<file path="src/rtl/fpnew_result_rob_if.sv">
// Handshake bundle for fpnew_result_rob: issue-side allocation,
// per-opgroup completion channels and the in-order result port.
interface fpnew_result_rob_if #(
  parameter int unsigned NumIn    = 4,
  parameter int unsigned Width    = 64,
  parameter int unsigned Depth    = 8,
  parameter int unsigned TagWidth = 1
);
  localparam int unsigned IdxW = $clog2(Depth);

  logic                  alloc_valid_i;
  logic                  alloc_ready_o;
  logic [TagWidth-1:0]   alloc_tag_i;
  logic [IdxW-1:0]       alloc_id_o;

  logic [NumIn-1:0]       cpl_valid_i;
  logic [NumIn-1:0]       cpl_ready_o;
  logic [NumIn*IdxW-1:0]  cpl_id_i;
  logic [NumIn*Width-1:0] cpl_result_i;
  logic [NumIn*5-1:0]     cpl_status_i;

  logic                  out_valid_o;
  logic                  out_ready_i;
  logic [Width-1:0]      result_o;
  logic [4:0]            status_o;
  logic [TagWidth-1:0]   tag_o;

  modport master (
    output alloc_valid_i, alloc_tag_i,
    input  alloc_ready_o, alloc_id_o,
    output cpl_valid_i, cpl_id_i,
    output cpl_result_i, cpl_status_i,
    input  cpl_ready_o,
    input  out_valid_o, result_o,
    input  status_o, tag_o,
    output out_ready_i
  );

  modport slave (
    input  alloc_valid_i, alloc_tag_i,
    output alloc_ready_o, alloc_id_o,
    input  cpl_valid_i, cpl_id_i,
    input  cpl_result_i, cpl_status_i,
    output cpl_ready_o,
    output out_valid_o, result_o,
    output status_o, tag_o,
    input  out_ready_i
  );
endinterface

</file>
<file path="src/rtl/fpnew_result_rob.sv">
// In-order completion buffer for FPU opgroup results.
// FPNEW_ROB_STICKY_FLAGS_EN enables the sticky fflags register.
module fpnew_result_rob #(
  parameter int unsigned NumIn    = 4,
  parameter int unsigned Width    = 64,
  parameter int unsigned Depth    = 8,
  parameter int unsigned TagWidth = 1,
  parameter int unsigned IdxW     = $clog2(Depth)
) (
  input  logic              clk_i,
  input  logic              rst_i,
  input  logic              flush_i,
  fpnew_result_rob_if.slave io,
  output logic              busy_o,
  output logic [IdxW:0]     count_o,
  output logic [4:0]        fflags_o,
  input  logic              fflags_clr_i
);

  logic [IdxW-1:0]     head_q;
  logic [IdxW-1:0]     tail_q;
  logic [IdxW:0]       count_q;
  logic [Depth-1:0]    alloc_q;
  logic [Depth-1:0]    done_q;
  logic [Width-1:0]    result_q [Depth];
  logic [4:0]          status_q [Depth];
  logic [TagWidth-1:0] tag_q    [Depth];

  logic             alloc_fire;
  logic             retire_fire;
  logic [Depth-1:0] cpl_hit;
  logic [Depth-1:0] cpl_we;
  logic [Width-1:0] cpl_res [Depth];
  logic [4:0]       cpl_st  [Depth];

  assign io.alloc_ready_o = count_q < (IdxW+1)'(Depth);
  assign io.alloc_id_o    = tail_q;
  assign io.cpl_ready_o   = '1;

  assign io.out_valid_o = alloc_q[head_q] & done_q[head_q];
  assign io.result_o    = result_q[head_q];
  assign io.status_o    = status_q[head_q];
  assign io.tag_o       = tag_q[head_q];

  assign busy_o  = count_q != '0;
  assign count_o = count_q;

  assign alloc_fire  = io.alloc_valid_i & io.alloc_ready_o;
  assign retire_fire = io.out_valid_o & io.out_ready_i;

  // Scan channels high-to-low so the lowest index wins a shared ID.
  always_comb begin
    for (int j = 0; j < Depth; j++) begin
      cpl_hit[j] = 1'b0;
      cpl_res[j] = '0;
      cpl_st[j]  = '0;
      for (int k = NumIn-1; k >= 0; k--) begin
        if (io.cpl_valid_i[k] &&
            io.cpl_id_i[k*IdxW +: IdxW] == IdxW'(j)) begin
          cpl_hit[j] = 1'b1;
          cpl_res[j] = io.cpl_result_i[k*Width +: Width];
          cpl_st[j]  = io.cpl_status_i[k*5 +: 5];
        end
      end
      cpl_we[j] = cpl_hit[j] & alloc_q[j] &
                  ~done_q[j] & ~flush_i;
    end
  end

  always_ff @(posedge clk_i) begin
    if (rst_i || flush_i) begin
      head_q  <= '0;
      tail_q  <= '0;
      count_q <= '0;
      alloc_q <= '0;
      done_q  <= '0;
    end else begin
      if (alloc_fire) begin
        alloc_q[tail_q] <= 1'b1;
        done_q[tail_q]  <= 1'b0;
        tail_q          <= tail_q + IdxW'(1);
      end
      for (int j = 0; j < Depth; j++) begin
        if (cpl_we[j]) done_q[j] <= 1'b1;
      end
      if (retire_fire) begin
        alloc_q[head_q] <= 1'b0;
        done_q[head_q]  <= 1'b0;
        head_q          <= head_q + IdxW'(1);
      end
      count_q <= count_q + (IdxW+1)'(alloc_fire)
                         - (IdxW+1)'(retire_fire);
    end
  end

  // Payload storage is only cleared by reset; flush drops the valid bits.
  always_ff @(posedge clk_i) begin
    if (rst_i) begin
      for (int j = 0; j < Depth; j++) begin
        result_q[j] <= '0;
        status_q[j] <= '0;
        tag_q[j]    <= '0;
      end
    end else begin
      if (alloc_fire) tag_q[tail_q] <= io.alloc_tag_i;
      for (int j = 0; j < Depth; j++) begin
        if (cpl_we[j]) begin
          result_q[j] <= cpl_res[j];
          status_q[j] <= cpl_st[j];
        end
      end
    end
  end

`ifdef FPNEW_ROB_STICKY_FLAGS_EN
  logic [4:0] fflags_q;
  logic       flag_fire;

  assign flag_fire = retire_fire & ~flush_i;

  always_ff @(posedge clk_i) begin
    if (rst_i) begin
      fflags_q <= '0;
    end else if (fflags_clr_i) begin
      fflags_q <= flag_fire ? io.status_o : 5'd0;
    end else if (flag_fire) begin
      fflags_q <= fflags_q | io.status_o;
    end
  end

  assign fflags_o = fflags_q;
`else
  logic unused_fflags_clr;

  assign unused_fflags_clr = fflags_clr_i;
  assign fflags_o          = '0;
`endif

endmodule

</file>
<file path="src/flat_wrapper.sv">
// flat-port wrapper written by rule: the top's interface ports become plain ports
module fpnew_result_rob_flat 
#(
  parameter int unsigned NumIn    = 4,
  parameter int unsigned Width    = 64,
  parameter int unsigned Depth    = 8,
  parameter int unsigned TagWidth = 1,
  parameter int unsigned IdxW     = $clog2(Depth)
)
  (clk_i, rst_i, flush_i, busy_o, count_o, fflags_o, fflags_clr_i, io_alloc_valid_i, io_alloc_tag_i, io_alloc_ready_o, io_alloc_id_o, io_cpl_valid_i, io_cpl_id_i, io_cpl_result_i, io_cpl_status_i, io_cpl_ready_o, io_out_valid_o, io_result_o, io_status_o, io_tag_o, io_out_ready_i);
  fpnew_result_rob_if #(.NumIn(NumIn), .Width(Width), .Depth(Depth), .TagWidth(TagWidth)) io_i ();
  input  logic clk_i;
  input  logic rst_i;
  input  logic flush_i;
  output logic busy_o;
  output logic [IdxW:0] count_o;
  output logic [4:0] fflags_o;
  input  logic fflags_clr_i;
  input wire logic [$bits(io_i.alloc_valid_i)-1:0] io_alloc_valid_i;
  input wire logic [$bits(io_i.alloc_tag_i)-1:0] io_alloc_tag_i;
  output wire logic [$bits(io_i.alloc_ready_o)-1:0] io_alloc_ready_o;
  output wire logic [$bits(io_i.alloc_id_o)-1:0] io_alloc_id_o;
  input wire logic [$bits(io_i.cpl_valid_i)-1:0] io_cpl_valid_i;
  input wire logic [$bits(io_i.cpl_id_i)-1:0] io_cpl_id_i;
  input wire logic [$bits(io_i.cpl_result_i)-1:0] io_cpl_result_i;
  input wire logic [$bits(io_i.cpl_status_i)-1:0] io_cpl_status_i;
  output wire logic [$bits(io_i.cpl_ready_o)-1:0] io_cpl_ready_o;
  output wire logic [$bits(io_i.out_valid_o)-1:0] io_out_valid_o;
  output wire logic [$bits(io_i.result_o)-1:0] io_result_o;
  output wire logic [$bits(io_i.status_o)-1:0] io_status_o;
  output wire logic [$bits(io_i.tag_o)-1:0] io_tag_o;
  input wire logic [$bits(io_i.out_ready_i)-1:0] io_out_ready_i;
  assign io_i.alloc_valid_i = io_alloc_valid_i;
  assign io_i.alloc_tag_i = io_alloc_tag_i;
  assign io_alloc_ready_o = io_i.alloc_ready_o;
  assign io_alloc_id_o = io_i.alloc_id_o;
  assign io_i.cpl_valid_i = io_cpl_valid_i;
  assign io_i.cpl_id_i = io_cpl_id_i;
  assign io_i.cpl_result_i = io_cpl_result_i;
  assign io_i.cpl_status_i = io_cpl_status_i;
  assign io_cpl_ready_o = io_i.cpl_ready_o;
  assign io_out_valid_o = io_i.out_valid_o;
  assign io_result_o = io_i.result_o;
  assign io_status_o = io_i.status_o;
  assign io_tag_o = io_i.tag_o;
  assign io_i.out_ready_i = io_out_ready_i;
  fpnew_result_rob #(.NumIn(NumIn), .Width(Width), .Depth(Depth), .TagWidth(TagWidth), .IdxW(IdxW)) u_core (.clk_i(clk_i), .rst_i(rst_i), .flush_i(flush_i), .io(io_i), .busy_o(busy_o), .count_o(count_o), .fflags_o(fflags_o), .fflags_clr_i(fflags_clr_i));
endmodule
</file>
<file path="config.mk">
export PLATFORM = ihp-sg13g2
export DESIGN_NAME = fpnew_result_rob_flat
export DESIGN_NICKNAME = d
export VERILOG_FILES = /design/src/rtl/fpnew_result_rob_if.sv /design/src/rtl/fpnew_result_rob.sv /design/src/flat_wrapper.sv
export SDC_FILE = /design/constraint.sdc
export NUM_CORES = 2
export LEC_CHECK = 0
export BUFFER_PORTS_ARGS = -buffer_cell sg13g2_buf_1
export CORE_MARGIN = 35
export CORE_UTILIZATION = 38
export CTS_CLUSTER_DIAMETER = 80
export CTS_CLUSTER_SIZE = 7
export DETAILED_ROUTE_END_ITERATION = 12
export PLACE_DENSITY_LB_ADDON = 0.25
export SETUP_SLACK_MARGIN = 0.3
export SYNTH_ARGS = -nofsm -noshare
export SYNTH_HDL_FRONTEND = slang
export SYNTH_SLANG_ARGS = --single-unit
</file>
<file path="constraint.sdc">
create_clock -name clk_i -period 4.54 [get_ports clk_i]
set_input_delay 0.908 -clock clk_i [delete_from_list [all_inputs] [get_ports clk_i]]
set_output_delay 0.908 -clock clk_i [all_outputs]
set_load 0.02 [all_outputs]
</file>
==> metrics.yaml <==
status:
  status: "finished with violations"
  failed_checks: "max-fanout violations"
grt:
  grt_pass1_vias: 44690
  grt_max_degree: 17
  grt_pass1_wl_um: 382700
  grt.metal3_usage_pct: 20.90
  metal4_usage_pct: 0.8481
  busiest_layer: "Metal2"
  grt_use_metal2_pct: 25.56
  grt_antenna_before_repair: 22
  grtUsageTotal_pct: 11.75
  globalRoute.totalOverflow: 0
finish:
  design_area_um2: 93330
  syn_to_final_growth_pct: 11.33
  final_cell_mix: "1137 x buf_1, 633 x a221oi_1, 632 x a21oi_1"
  nets: 6538
  final_common_cell: "buf_1"
  drive_above_1_share_pct: 3.097
  fillCellCount: 13510
floorplanning:
  die-area_um2: 291200
  die_w_um: 539.7
  rows: 123
  initial_core_util_pct: 38.41
  io-pin-count: 388
  coreArea_um2: 218300
  nWellTaps: 0
  die_h_um: 539.7
routing:
  avgViaCountPerCell: 7.181
  wl_metal3_um: 133900
  drt-total-wl_um: 272700
  drc: 0
  first_pass_iters: 5
  first_iter_violations: 3816
  vias: 45050
  wirelength_metal2_um: 121100
  final_antenna_net_count: 0
  routedWlPerCell_um: 43.47
  metal4_length_um: 16780
timing:
  fin_crit_ps: 3345
  maxSlewViolCount: 0
  grt_setup_unrepaired: "false"
  relSlewSlack_pct: 50.65
  max_freq_ghz: 0.2989
  finalHoldViolations: 0
  fin_tns_setup_ps: 0
  tightestPinTransition_ps: 1237
  drv_fanout: 2
  skew_ps: 15.38
  setup-violations-final: 0
  fin_crit_sh_pct: 73.69
worst_hold_path:
  hold_depth: 2
  min_from: "u_core.result_q[2][17]$_SDFFCE_PN0P_"
  hold_end: "u_core.result_q[2][17]$_SDFFCE_PN0P_"
  hold_path.class: "register to register"
cts:
  cts_made_buffers: 109
  htree_levels: 4
  postCtsSetupRepairBufs: 0
  cts_resized: 0
  clkTransAtPathRegs_ps: 20
  cts.sinks: 589
  cts_root_buf: "buf_16"
  cts_tree: "done"
  clk_latency_ps: 370
  holdBufCountCts: 0
  clockBufferDepth: 3
setup_path:
  ff2ff_setup_slack_ps: 2170
  crit_required_ps: 4770
  cp_top_family: "simple AND/OR/NAND/NOR gates"
  path_max_fanout: 8
  cp_slowest_cell: "nand3_1"
  slowest_delay_ps: 510
  timing_worst_setup_path_type: "primary input to register"
  start_kind: "primary input"
  reg2regPathDepth: 8
  crit_chain: "buf_1 > nor2b_2 > nand3_1 > nand3b_1 > nand3_1 > buf_1 > buf_1 > buf_1 > or3_1 > a21oi_1"
  r2r-end: "u_core.result_q[2][6]$_SDFFCE_PN0P_"
  critPathBufInv: 4
  crit_path_end_kind: "register"
  worstReg2RegStart: "u_core.alloc_q[2]$_SDFF_PP0_"
  arrival_ps: 3580
  cp_common_cell: "buf_1"
yosys:
  ys_seq_area_share_pct: 34.42
  synth_flop_cell: "dfrbpq_1"
  avgSynthCellArea_um2: 15.97
  yosys_warnings: 1
  syn_area_um2: 83830
  ys_types: 38
  synth.ff_latch_count: 589
  syn_inst: 5250
power_and_ir_drop:
  power.leakage_nw: 8163
  powerDensity_nw_per_um2: 147.1
  peakVddDrop_uv: 2926
placement:
  routabilityCongestion: 0.5590
  placed_cell_area_um2: 87880
  hpwl_um: 218100
  portBuffers: 377
run:
  maxCapViolCount: 0
[cell type report]
type                       instances  area [um2]  share of cell area, %
antenna                            8       43.55                0.04666
tie                              598        4340                  4.650
clock buffer                     118        5265                  5.642
inverter                          81       440.9                 0.4724
timing repair buffer            1178        8682                  9.303
sequential                       589       28850                  30.92
clock inverter                    19       137.9                 0.1478
multi-input combinational       3682       45560                  48.82
[Yosys cell counts, types with 81 or more instances]
cell type,instances,area [um2]
a221oi_1,633,9188
a21oi_1,632,5734
dfrbpq_1,589,28850
nor2_1,578,4195
buf_1,508,3687
mux2_1,494,8963
or3_1,484,6147
nand2_1,435,3157
buf_2,202,1833
mux4_1,140,5334
buf_4,105,1524
buf_8,81,1911
inv_1,81,440.9
[worst reg2reg max path: stages (launching register included)]
cell and delay (ps):
dfrbpq_1 200, inv_1 50, nor3_1 480, o21ai_1 530, buf_1 290, buf_1 200
buf_1 200, or3_1 210, a21oi_1 80
[cell families after synthesis]
kind of cell | count (synthesis) | synth area share (%)
other | 2 | 0.01732
flip-flops | 589 | 34.42
XOR/XNOR | 7 | 0.1212
AO/OA/AOI/OAI | 1360 | 18.89
multiplexers | 634 | 17.06
AND/OR/NAND/NOR | 1681 | 18.29
buffers and inverters | 977 | 11.21
[power breakdown]
group / internal [mW] / total [mW] / switching [mW]
clock: 3.73 / 5.60 / 1.87
sequential: 7.05 / 7.05 / 0.00518
combinational: 0.345 / 1.08 / 0.729
[stage by stage]
step	power [mW]	utilization [%]	worst slack (ps)	cells	hold WS, ps
after global placement	8.134	40.26	927.5	6128	281.4
final	13.73	42.76	1195	6273	290.6
after global routing	14.03	42.75	960.9	6271	301.8
after detailed placement	8.146	40.26	892.5	6128	286.2
after CTS	13.69	42.74	1097	6265	292.3
after floorplan	7.859	-	2473	5846	272.7
[sequential cells by signal, summed over array words and instances, names as in the netlist, named ones only]
signal	cells
u_core.done_q	8
u_core.tag_q	8
u_core.count_o	4
u_core.result_q	512
u_core.alloc_q	8
u_core.io.alloc_id_o	3
u_core.head_q	3
u_core.status_q	40
[how the worst max path moves through the flow]
stage	startpoint	endpoint	slack (ps)	cells after the start
after CTS	register	io_result_o[40]	1100	6
after floorplan	register	io_result_o[33]	2470	5
after global placement	io_cpl_valid_i[2]	u_core.result_q[1][24]$_SDFFCE_PN0P_	930	9
final	io_cpl_id_i[0]	u_core.result_q[5][9]$_SDFFCE_PN0P_	1190	10
after detailed placement	io_cpl_id_i[0]	u_core.result_q[5][34]$_SDFFCE_PN0P_	890	11
after global routing	register	io_result_o[27]	960	6
[routing by layer]
layer   part of all wire, %  up-vias
Metal1                    -    21240
Metal2                   44    21580
Metal3                   49     2148
Metal4                  6.2       81
Metal5                 0.33        -
Power figures use the tool's default switching activity.
